`src/rtl/reg_scan_pkg.sv`:
```
// Shared types and constants for the register scan reader.
// Imported by the FSM top and the word serializer.
package reg_scan_pkg;

    localparam int ADDR_W = 5;
    localparam int WORD_W = 32;
    localparam int BYTES_PER_WORD = 4;
    localparam int CNT_W = 2;
    localparam logic [2:0] HDR_TAG = 3'b101;

    typedef enum logic [2:0] {
        S_IDLE,
        S_FETCH,
        S_SEND_HDR,
        S_SEND_DATA,
        S_DONE
    } state_t;

    function automatic logic [7:0] hdr_byte(input logic [ADDR_W-1:0] addr);
        return {HDR_TAG, addr};
    endfunction

endpackage

```
`src/rtl/reg_scan_reader_word_serializer.sv`:
```
// Holds one fetched register word and walks it out MSB byte first.
// The counter wraps to 0 after the last byte, ready for the next word.
module word_serializer
    import reg_scan_pkg::*;
(
    input  logic              clk,
    input  logic              rst_n,
    input  logic              load,
    input  logic [WORD_W-1:0] din,
    input  logic              advance,
    output logic [7:0]        byte_out,
    output logic              last_byte
);

    logic [WORD_W-1:0] word;
    logic [CNT_W-1:0]  cnt;

    always_ff @(posedge clk or negedge rst_n) begin
        if (!rst_n) begin
            word <= '0;
            cnt  <= '0;
        end else if (load) begin
            word <= din;
            cnt  <= '0;
        end else if (advance) begin
            cnt <= cnt + 1'b1;
        end
    end

    always_comb begin
        byte_out = word[7:0];
        unique case (cnt)
            2'd0: byte_out = word[31:24];
            2'd1: byte_out = word[23:16];
            2'd2: byte_out = word[15:8];
            2'd3: byte_out = word[7:0];
            default: byte_out = word[7:0];
        endcase
    end

    assign last_byte = (cnt == CNT_W'(BYTES_PER_WORD - 1));

endmodule

```
`src/rtl/reg_scan_reader.sv`:
```
// Scans a range of register file entries and streams them out as
// bytes over a valid/ready link, optionally tagging each with its index.
module reg_scan_reader
    import reg_scan_pkg::*;
#(
    parameter bit HEADER_EN = 1'b1
) (
    input  logic              clk,
    input  logic              rst_n,
    input  logic              start,
    input  logic [ADDR_W-1:0] first_addr,
    input  logic [ADDR_W-1:0] last_addr,
    output logic [ADDR_W-1:0] rf_addr,
    input  logic [WORD_W-1:0] rf_data,
    output logic [7:0]        tx_data,
    output logic              tx_valid,
    input  logic              tx_ready,
    output logic              busy,
    output logic              done
);

    state_t state, state_nx;

    logic [ADDR_W-1:0] last_q;
    logic              fire;
    logic              load;
    logic              advance;
    logic              last_byte;
    logic              at_end;
    logic              accept;
    logic [7:0]        ser_byte;

    assign fire   = tx_valid & tx_ready;
    assign accept = (state == S_IDLE) & start;
    assign at_end = (rf_addr == last_q);

    always_ff @(posedge clk or negedge rst_n) begin
        if (!rst_n) state <= S_IDLE;
        else        state <= state_nx;
    end

    // Compare before incrementing so a scan ending at 31 never wraps.
    always_ff @(posedge clk or negedge rst_n) begin
        if (!rst_n) begin
            rf_addr <= '0;
            last_q  <= '0;
        end else if (accept) begin
            rf_addr <= first_addr;
            last_q  <= last_addr;
        end else if (advance && last_byte && !at_end) begin
            rf_addr <= rf_addr + 1'b1;
        end
    end

    always_comb begin
        state_nx = state;
        unique case (state)
            S_IDLE: begin
                if (start)
                    state_nx = (first_addr > last_addr) ? S_DONE : S_FETCH;
            end
            S_FETCH: begin
                state_nx = HEADER_EN ? S_SEND_HDR : S_SEND_DATA;
            end
            S_SEND_HDR: begin
                if (fire) state_nx = S_SEND_DATA;
            end
            S_SEND_DATA: begin
                if (fire && last_byte)
                    state_nx = at_end ? S_DONE : S_FETCH;
            end
            S_DONE: begin
                state_nx = S_IDLE;
            end
            default: state_nx = S_IDLE;
        endcase
    end

    always_comb begin
        tx_valid = 1'b0;
        tx_data  = '0;
        busy     = 1'b1;
        done     = 1'b0;
        load     = 1'b0;
        advance  = 1'b0;
        unique case (1'b1)
            (state == S_IDLE): busy = 1'b0;
            (state == S_FETCH): load = 1'b1;
            (state == S_SEND_HDR): begin
                tx_valid = 1'b1;
                tx_data  = hdr_byte(rf_addr);
            end
            (state == S_SEND_DATA): begin
                tx_valid = 1'b1;
                tx_data  = ser_byte;
                advance  = tx_ready;
            end
            (state == S_DONE): done = 1'b1;
            default: busy = 1'b0;
        endcase
    end

    word_serializer u_ser (
        .clk       (clk),
        .rst_n     (rst_n),
        .load      (load),
        .din       (rf_data),
        .advance   (advance),
        .byte_out  (ser_byte),
        .last_byte (last_byte)
    );

endmodule

```
`config.mk`:
```
export PLATFORM = ihp-sg13g2
export DESIGN_NAME = reg_scan_reader
export DESIGN_NICKNAME = d
export VERILOG_FILES = /design/src/rtl/reg_scan_pkg.sv /design/src/rtl/reg_scan_reader_word_serializer.sv /design/src/rtl/reg_scan_reader.sv
export SDC_FILE = /design/constraint.sdc
export NUM_CORES = 1
export LEC_CHECK = 0
export BUFFER_PORTS_ARGS = -buffer_cell sg13g2_buf_2
export CAP_MARGIN = 30
export CORE_MARGIN = 30
export CORE_UTILIZATION = 40
export CTS_BUF_LIST = sg13g2_buf_8
export DETAILED_ROUTE_END_ITERATION = 10
export SETUP_SLACK_MARGIN = 0.4
export SYNTH_ARGS = -nofsm -noshare
export SYNTH_HDL_FRONTEND = slang
export SYNTH_HIERARCHICAL = 1
export SYNTH_SLANG_ARGS = --single-unit
```
`constraint.sdc`:
```
create_clock -name clk -period 3 [get_ports clk]
set_clock_uncertainty 0.15 [all_clocks]
set_input_delay 0.3 -clock clk [delete_from_list [all_inputs] [get_ports clk]]
set_output_delay 0.3 -clock clk [all_outputs]
set_load 0.03 [all_outputs]
```
==> results.yml, run 1 <==
outcome:
  status: "finished, final reports clean"
clock_network:
  cts_tree: "built"
  cts_sinks: 47
  path_clk_slew_ps: 30
  root_buffer: "buf_8"
  cts_setup_buffers: 0
  ctsHoldBuffers: 0
  numCtsBuffers: 9
  clock_path_buffers: 2
  clock_latency_ps: 170
  cts_max_level: 3
  cts_resized: 0
finish:
  final_area_mm2: 0.00520
  area_delta_synth_final_pct: 11.5
  nets: 335
  antenna_cells: 0
  drive_gt1_share_pct: 26.7
global_route:
  grt_pass1_wl_um: 12900
  grt_overflow: 0
  grt_antenna_before_repair: 0
  grt_max_degree: 9
  grt_usage_pct: 4.23
  grt_pass1_vias: 1896
pwr:
  p_sw_uw: 757
  combinationalPowerShare_pct: 35.3
  power.total_mw: 2.76
  powerDensity_mw_per_mm2: 531
  intPower_mw: 2.00
  seqPwrFrac_pct: 51.2
  p_clk_share_pct: 13.5
  worst_ir_drop_vdd_uv: 4020
  power_leakage_nw: 416
  swShare_pct: 27.4
sta:
  min_period_over_period_pct: 58.8
  rsz0062_at_grt: "no"
  fmax_ghz: 0.567
  setup_viol: 0
  fin_crit_ps: 1760
  worstMarginPinSlew_ps: 486
  slew_viol_final: 0
  hold_viol_final: 0
  drv_fanout: 0
  fin_setup_tns_ps: 0
  slew_headroom_pct: 80.6
route:
  drc_errors: 0
  postRouteWirelength_um: 8720
  post_drt_wl_per_cell_um: 30.3
  dr.first_iter.drc_count: 58
  viasPerCell: 5.91
  routed-via-count: 1701
  dr.pass1.iters: 4
  drtAntennaViolNets: 0
placed_design:
  port_buffers: 61
  dpl_cell_area_mm2: 0.00498
  gp_congestion: 0.535
  dpl.hpwl_um: 7110
logic_synthesis:
  netlist.area_leader.share_pct: 49.4
  synth_nets: 257
  ys_types: 30
  yosysSeqAreaShare_pct: 49.4
  synth_seq_cells: 47
  yosys.area.top_type: "dfrbpq_1"
  synth_area_leaders: "dfrbpq_1 49%, mux2_1 13%, mux4_1 6.5%"
  synth_area_mm2: 0.00466
  syn-mean-instance-area_um2: 22.1
  synthCells: 211
  ys.flop_type: "dfrbpq_1"
  synth.most_common_cell: "dfrbpq_1"
  ys_top_cells_by_count: "47 x dfrbpq_1, 33 x mux2_1, 17 x nand2_1, 16 x a21oi_1, 14 x inv_1"
  yosys_warnings: 4
floorplanning:
  rows: 28
  io_pins: 62
  die_area_mm2: 0.0282
  die_h_um: 168
  n_tap_cell: 0
  die_width_um: 168
  start_util_pct: 41.0
  core-area_mm2: 0.0114
critical_path:
  crit_path_end_kind: "primary output"
  cp_max_fo: 8
  cp-start-kind: "flop"
  worstPathArrival_ps: 1310
  worst_ep_required_time_ps: 2550
  crit_type: "flop to primary output"
flow_run:
  drv_cap: 0
worst_hold_path:
  hp-class: "primary input to flop"
[worst max-delay path, stage by stage (launching register included)]
cell and delay, ps:
dfrbpq_1 210, buf_1 350, mux4_1 320, nand2_1 50
a21oi_1 80, buf_2 130
[cells by family (layout without fill, tap and decap cells)]
| group | count (synthesis) | after routing | synth area share [%] |
|---|---|---|---|
| xor gates and xnor gates | 11 | 11 | 3.43 |
| and+or+nand+nor | 55 | 55 | 10.9 |
| muxes | 45 | 45 | 21.1 |
| DFF | 47 | 47 | 49.4 |
| buffers and inverters | 25 | 102 | 9.34 |
| AOI/OAI and AO/OA | 28 | 28 | 5.80 |
[state kept, by name, indices dropped and copies added (netlist names)]
signal	cells
rf_addr	5
u_ser/word	32
last_q	5
u_ser/cnt	2
state	3
[power by group through the flow]
stage               Combinational, mW  Clock, mW  Sequential, mW
floorplan                       0.876          0            1.40
global placement                0.987          0            1.42
detailed placement              0.989          0            1.43
CTS                             0.992      0.378            1.42
finish                          0.976      0.373            1.41
global route                     1.06      0.399            1.45
[metrics by stage]
stage | hold slack, ps | setup WS [ps] | std cells | utilization [%]
4_1_cts | 143 | 1200 | 288 | 45.7
6_report | 144 | 1240 | 288 | 45.7
3_3_place_gp | 134 | 1420 | 278 | 43.8
5_1_grt | 127 | 1130 | 288 | 45.7
2_1_floorplan | 120 | 1720 | 211 | -
3_5_place_dp | 137 | 1340 | 278 | 43.8
[metal layers]
metal	GRT usage (%)	wire (µm)
Metal4	0	34
Metal5	0	0
Metal3	7.83	4530
Metal2	9.19	4160
[cell usage in the layout, fill, tap and decap left out, types with 6 or more instances in the layout]
cell	n
mux2_1	33
mux4_1	8
inv_1	15
nand2_1	17
dfrbpq_1	47
a21oi_1	16
xnor2_1	6
o21ai_1	9
buf_8	9
nor2_1	7
buf_1	17
buf_2	61
[final timing paths]
path / start / to / slack, ps / cells after the start
worst max-delay path: u_ser/cnt[0] / tx_data[1] / 1240 / 5
worst min-delay path: first_addr[0] / rf_addr[0] / 140 / 3
worst max register to register: state[0] / u_ser/word[17] / 1350 / 5
worst min register to register: last_q[4] / last_q[4] / 150 / 2
max in group asynchronous: rst_n / u_ser/word[6] / 1770 / 4
min in group asynchronous: rst_n / u_ser/word[19] / 210 / 1
[final cells by class]
class / instances / area (µm²)
Clock buffer: 9 / 212
Multi-Input combinational cell: 139 / 1920
Timing Repair Buffer: 78 / 677
Clock inverter: 1 / 5.44
Inverter: 14 / 76.2
Sequential cell: 47 / 2300
Fill cell: 672 / 6180
Power figures use the tool's default switching activity.
==> run 2, diff against run 1 <==
clock period = 1.64 ns   (was 3 ns; I/O delays follow)
==> results.yml, run 2 (synthesis gave the netlist of run 1 again) <==
pwr:
  seqPwrFrac_pct: 46.1
  power_leakage_nw: 397
  p_clk_share_pct: 12.7
  power.total_mw: 5.62
  worst_ir_drop_vdd_uv: 9270
  combinationalPowerShare_pct: 41.2
  powerDensity_mw_per_mm2: 988
  p_sw_mw: 1.56
  intPower_mw: 4.06
  swShare_pct: 27.8
floorplanning:
  io_pins: 62
  die_width_um: 168
  die_area_mm2: 0.0282
  die_h_um: 168
  rows: 28
  n_tap_cell: 0
  start_util_pct: 41.0
  core-area_mm2: 0.0114
global_route:
  grt_pass1_vias: 2048
  grt_max_degree: 9
  grt_antenna_before_repair: 0
  grt_pass1_wl_um: 13900
  grt_usage_pct: 4.44
  grt_overflow: 0
sta:
  fin_setup_tns_ps: 0
  fmax_ghz: 0.806
  slew_headroom_pct: 90.7
  worstMarginPinSlew_ps: 234
  min_period_over_period_pct: 75.6
  hold_viol_final: 0
  rsz0062_at_grt: "yes"
  fin_crit_ps: 1240
  setup_viol: 0
  slew_viol_final: 0
  drv_fanout: 0
finish:
  finalNonFillerCells: 317
  final_cell_mix: "60 x buf_2, 39 x dfrbpq_1, 33 x mux2_1, 27 x buf_1, 20 x inv_1"
  drive_gt1_share_pct: 36.3
  nFillCells: 644
  largest-register: "u_ser/word"
  area_delta_synth_final_pct: 22.0
  antenna_cells: 0
  largest_reg_flops: 32
  reg_top3: "u_ser/word (32), last_q (5), rf_addr (5)"
  layout_commonest_cell: "buf_2"
  nets: 358
clock_network:
  cts_max_level: 3
  cts_sinks: 47
  clock_latency_ps: 180
  path_clk_slew_ps: 30
  cts_tree: "built"
  numCtsBuffers: 9
  ctsHoldBuffers: 0
  clock_path_buffers: 2
  root_buffer: "buf_8"
route:
  dr.pass1.iters: 4
  routed-via-count: 1845
  drtAntennaViolNets: 0
  dr.first_iter.drc_count: 65
  post_drt_wl_per_cell_um: 29.6
  viasPerCell: 5.82
  postRouteWirelength_um: 9370
  drc_errors: 0
flow_run:
  drv_cap: 0
critical_path:
  worstPathArrival_ps: 930
  crit_path_end_kind: "primary output"
  cp-start-kind: "flop"
  cp_max_fo: 8
  worst_ep_required_time_ps: 1330
  crit_type: "flop to primary output"
worst_hold_path:
  hp-class: "primary input to flop"
placed_design:
  dpl.hpwl_um: 7460
  gp_congestion: 0.532
  port_buffers: 61
  dp.cells: 283
outcome:
  status: "finished, final reports clean"
[run 2: cell types whose count changed in the layout (fill, tap and decap cells not counted), moves of 6 or more]
| cell | change |
|---|---|
| buf_1 | +10 |
| buf_8 | +8 |
| dfrbpq_1 | -8 |
| dfrbpq_2 | +8 |
| a21oi_1 | -7 |
| a21oi_2 | +7 |
| nand2_1 | -6 |
| nand2_2 | +6 |
[run 2: per-stage QoR]
stage | util [%] | hold WS, ps | instance area [µm²] | worst slack [ps]
2_1_floorplan | - | 110 | 4660 | 409
3_3_place_gp | 44.4 | 133 | 5050 | 313
3_5_place_dp | 44.4 | 135 | 5050 | 289
4_1_cts | 48.7 | 14.9 | 5540 | 354
5_1_grt | 50.0 | 16.2 | 5690 | 347
6_report | 50.0 | 18.6 | 5690 | 399
[run 2: what timing repair did]
action,CTS,global route
setup buffers,8,10
cloned,0,0
setup endpoints to repair,47,44
gates resized for setup,28,16
pin swaps,5,9
[run 2: power by group through the flow]
stage	clock network, mW	logic (mW)	registers (mW)
2_1_floorplan	0	1.60	2.56
3_3_place_gp	0	1.86	2.60
3_5_place_dp	0	1.87	2.61
4_1_cts	0.726	2.14	2.61
5_1_grt	0.767	2.48	2.64
6_report	0.713	2.32	2.59
[run 2: per-layer routing]
layer | vias to the layer above | routed length (µm) | track usage [%]
Metal1 | 995 | - | -
Metal2 | 818 | 4560 | 9.71
Metal3 | 30 | 4670 | 8.16
Metal4 | 2 | 137 | 0
Metal5 | - | 6 | 0
[run 2: worst paths after layout]
check	start	endpoint	slack (ps)	cells past startpoint
setup reg to reg	u_ser/cnt[0]	rf_addr[4]	410	7
hold / removal	first_addr[0]	rf_addr[0]	20	3
min in group asynchronous	rst_n	u_ser/word[9]	80	1
setup / recovery	u_ser/cnt[0]	tx_data[2]	400	5
hold reg to reg	last_q[4]	last_q[4]	140	2
max in group asynchronous	rst_n	rf_addr[1]	810	3
[run 2: worst max-delay path, cell delays in order (launching register included)]
cell and delay [ps]:
dfrbpq_2 200, buf_16 90, mux4_1 220, nand2_2 60
a21oi_2 80, buf_8 100
[run 2: final cells by class]
class / instances / area, µm² / area share [%]
timing repair buffer: 101 / 1050 / 18.4
sequential: 47 / 2320 / 40.7
clock buffer: 9 / 212 / 3.73
multi-input combinational: 139 / 2000 / 35.1
inverter: 14 / 78.0 / 1.37
clock inverter: 7 / 38.1 / 0.670
==> run 3, diff against run 2 <==
clock period = 1 ns   (was 1.64 ns; I/O delays follow)
==> results.yml, run 3 (synthesis gave the netlist of run 1 again) <==
pwr:
  power.total_mw: 10.8
  power_leakage_nw: 361
  worst_ir_drop_vdd_uv: 40900
  powerDensity_mw_per_mm2: 1600
placed_design:
  dpl_cell_area_mm2: 0.00560
  gp_congestion: 0.541
  dpl.hpwl_um: 7820
  port_buffers: 61
clock_network:
  cts_sinks: 47
  numCtsBuffers: 9
  root_buffer: "buf_8"
  clock_path_buffers: 2
  clock_latency_ps: 180
  cts_tree: "built"
  cts_max_level: 3
  path_clk_slew_ps: 30
finish:
  area_delta_synth_final_pct: 44.3
  reg_top3: "u_ser/word (32), last_q (5), rf_addr (5)"
  largest_reg_flops: 32
  layout_commonest_cell: "buf_2"
  drive_gt1_share_pct: 44.6
  largest-register: "u_ser/word"
  antenna_cells: 0
  nets: 404
  final_cell_mix: "63 x buf_2, 42 x buf_8, 41 x buf_1, 38 x dfrbpq_1, 33 x mux2_1"
  final_area_mm2: 0.00673
sta:
  rsz0062_at_grt: "yes"
  fin_crit_ps: 1180
  setup_viol: 58
  drv_fanout: 0
  slew_headroom_pct: 89.5
  hold_viol_final: 36
  layout_setup_ws_ps: -177
  slew_viol_final: 0
  worstMarginPinSlew_ps: 262
  fin_worst_hold_slack_ps: -37.9
  min_period_over_period_pct: 118
  fmax_ghz: 0.849
  fin_setup_tns_ps: -5780
floorplanning:
  io_pins: 62
  die_area_mm2: 0.0282
  n_tap_cell: 0
  start_util_pct: 41.0
  die_h_um: 168
  rows: 28
  core-area_mm2: 0.0114
  die_width_um: 168
critical_path:
  cp_max_fo: 5
  worst_ep_required_time_ps: 750
  crit_path_end_kind: "primary output"
  crit_type: "flop to primary output"
  worstPathArrival_ps: 930
  cp-start-kind: "flop"
route:
  postRouteWirelength_um: 10200
  wl_metal4_um: 208
  drc_errors: 0
  metal2_length_um: 5240
  routed-via-count: 2063
  metal3_length_um: 4790
  dr.pass1.iters: 4
  post_drt_wl_per_cell_um: 28.2
  dr.first_iter.drc_count: 73
  viasPerCell: 5.68
  drtAntennaViolNets: 0
outcome:
  violations: "hold timing, setup timing"
  status: "finished, violations left"
global_route:
  grt_max_degree: 9
  grt_usage_pct: 4.87
  grt_pass1_vias: 2243
  grt_antenna_before_repair: 0
  grt_pass1_wl_um: 15300
  grt_overflow: 0
worst_hold_path:
  hp-class: "primary input to flop"
flow_run:
  drv_cap: 0
==> run 3: changes by cell type in the layout (fill, tap and decap cells not counted), moves of 2 or more <==
cell	before	now
a21oi_2	8	14
buf_16	1	7
nor3_1	4	2
inv_2	1	3
inv_1	20	16
nor3_2	1	3
buf_2	60	63
nor2_2	1	3
buf_8	17	42
buf_4	5	3
a21oi_1	9	3
nor2_1	6	4
buf_1	27	41
==> run 3: cell type report <==
cell class | instances | area (µm²)
repair buffers | 147 | 2010
flip-flops and latches | 47 | 2320
clock inverters | 7 | 38.1
clock buffers | 9 | 212
inverters | 14 | 99.8
multi-input cells | 139 | 2050
fillers | 553 | 4650
==> run 3: per-layer routing <==
metal,vias up,global-route usage [%],part of all wire (%)
Metal1,1094,-,-
Metal5,-,0,0
Metal2,932,11.4,51
Metal3,37,8.33,47
Metal4,0,0.0631,2.0
==> run 3: where the power goes <==
part	internal (mW)	switching (mW)
logic	3.30	2.10
clock network	0.683	0.486
registers	3.84	0.361
==> run 3: final timing paths <==
path / from / endpoint / slack, ps / cells after the start
worst max-delay path: state[2] / tx_data[1] / -180 / 6
worst min-delay path: first_addr[1] / rf_addr[1] / -40 / 3
worst max register to register: state[0] / rf_addr[2] / -170 / 6
worst min register to register: u_ser/word[10] / u_ser/word[10] / 170 / 1
max in group asynchronous: rst_n / last_q[4] / 440 / 3
min in group asynchronous: rst_n / u_ser/word[27] / 10 / 1
==> run 3: worst max-delay path, cell delays in order (launching register included) <==
cell	delay (ps)
dfrbpq_2	190
buf_8	70
nand2b_2	130
buf_8	110
buf_8	70
a21oi_2	80
buf_8	100
==> run 3: what timing repair did <==
action | 4_1_cts | 5_1_grt
setup buffers | 11 | 5
setup endpoints to repair | 76 | 79
cloned | 0 | 0
hold endpoints to repair | 36 | 36
pin swaps | 20 | 10
gates resized for setup | 89 | 18
==> run 3: metrics by stage <==
step	setup slack [ps]	utilization [%]	hold slack (ps)	instances
floorplan	-192	-	45.6	211
global placement	-154	49.2	136	331
detailed placement	-159	49.2	140	331
CTS	-190	57.6	-45.6	358
global route	-264	59.1	-49.1	363
finish	-177	59.1	-37.9	363
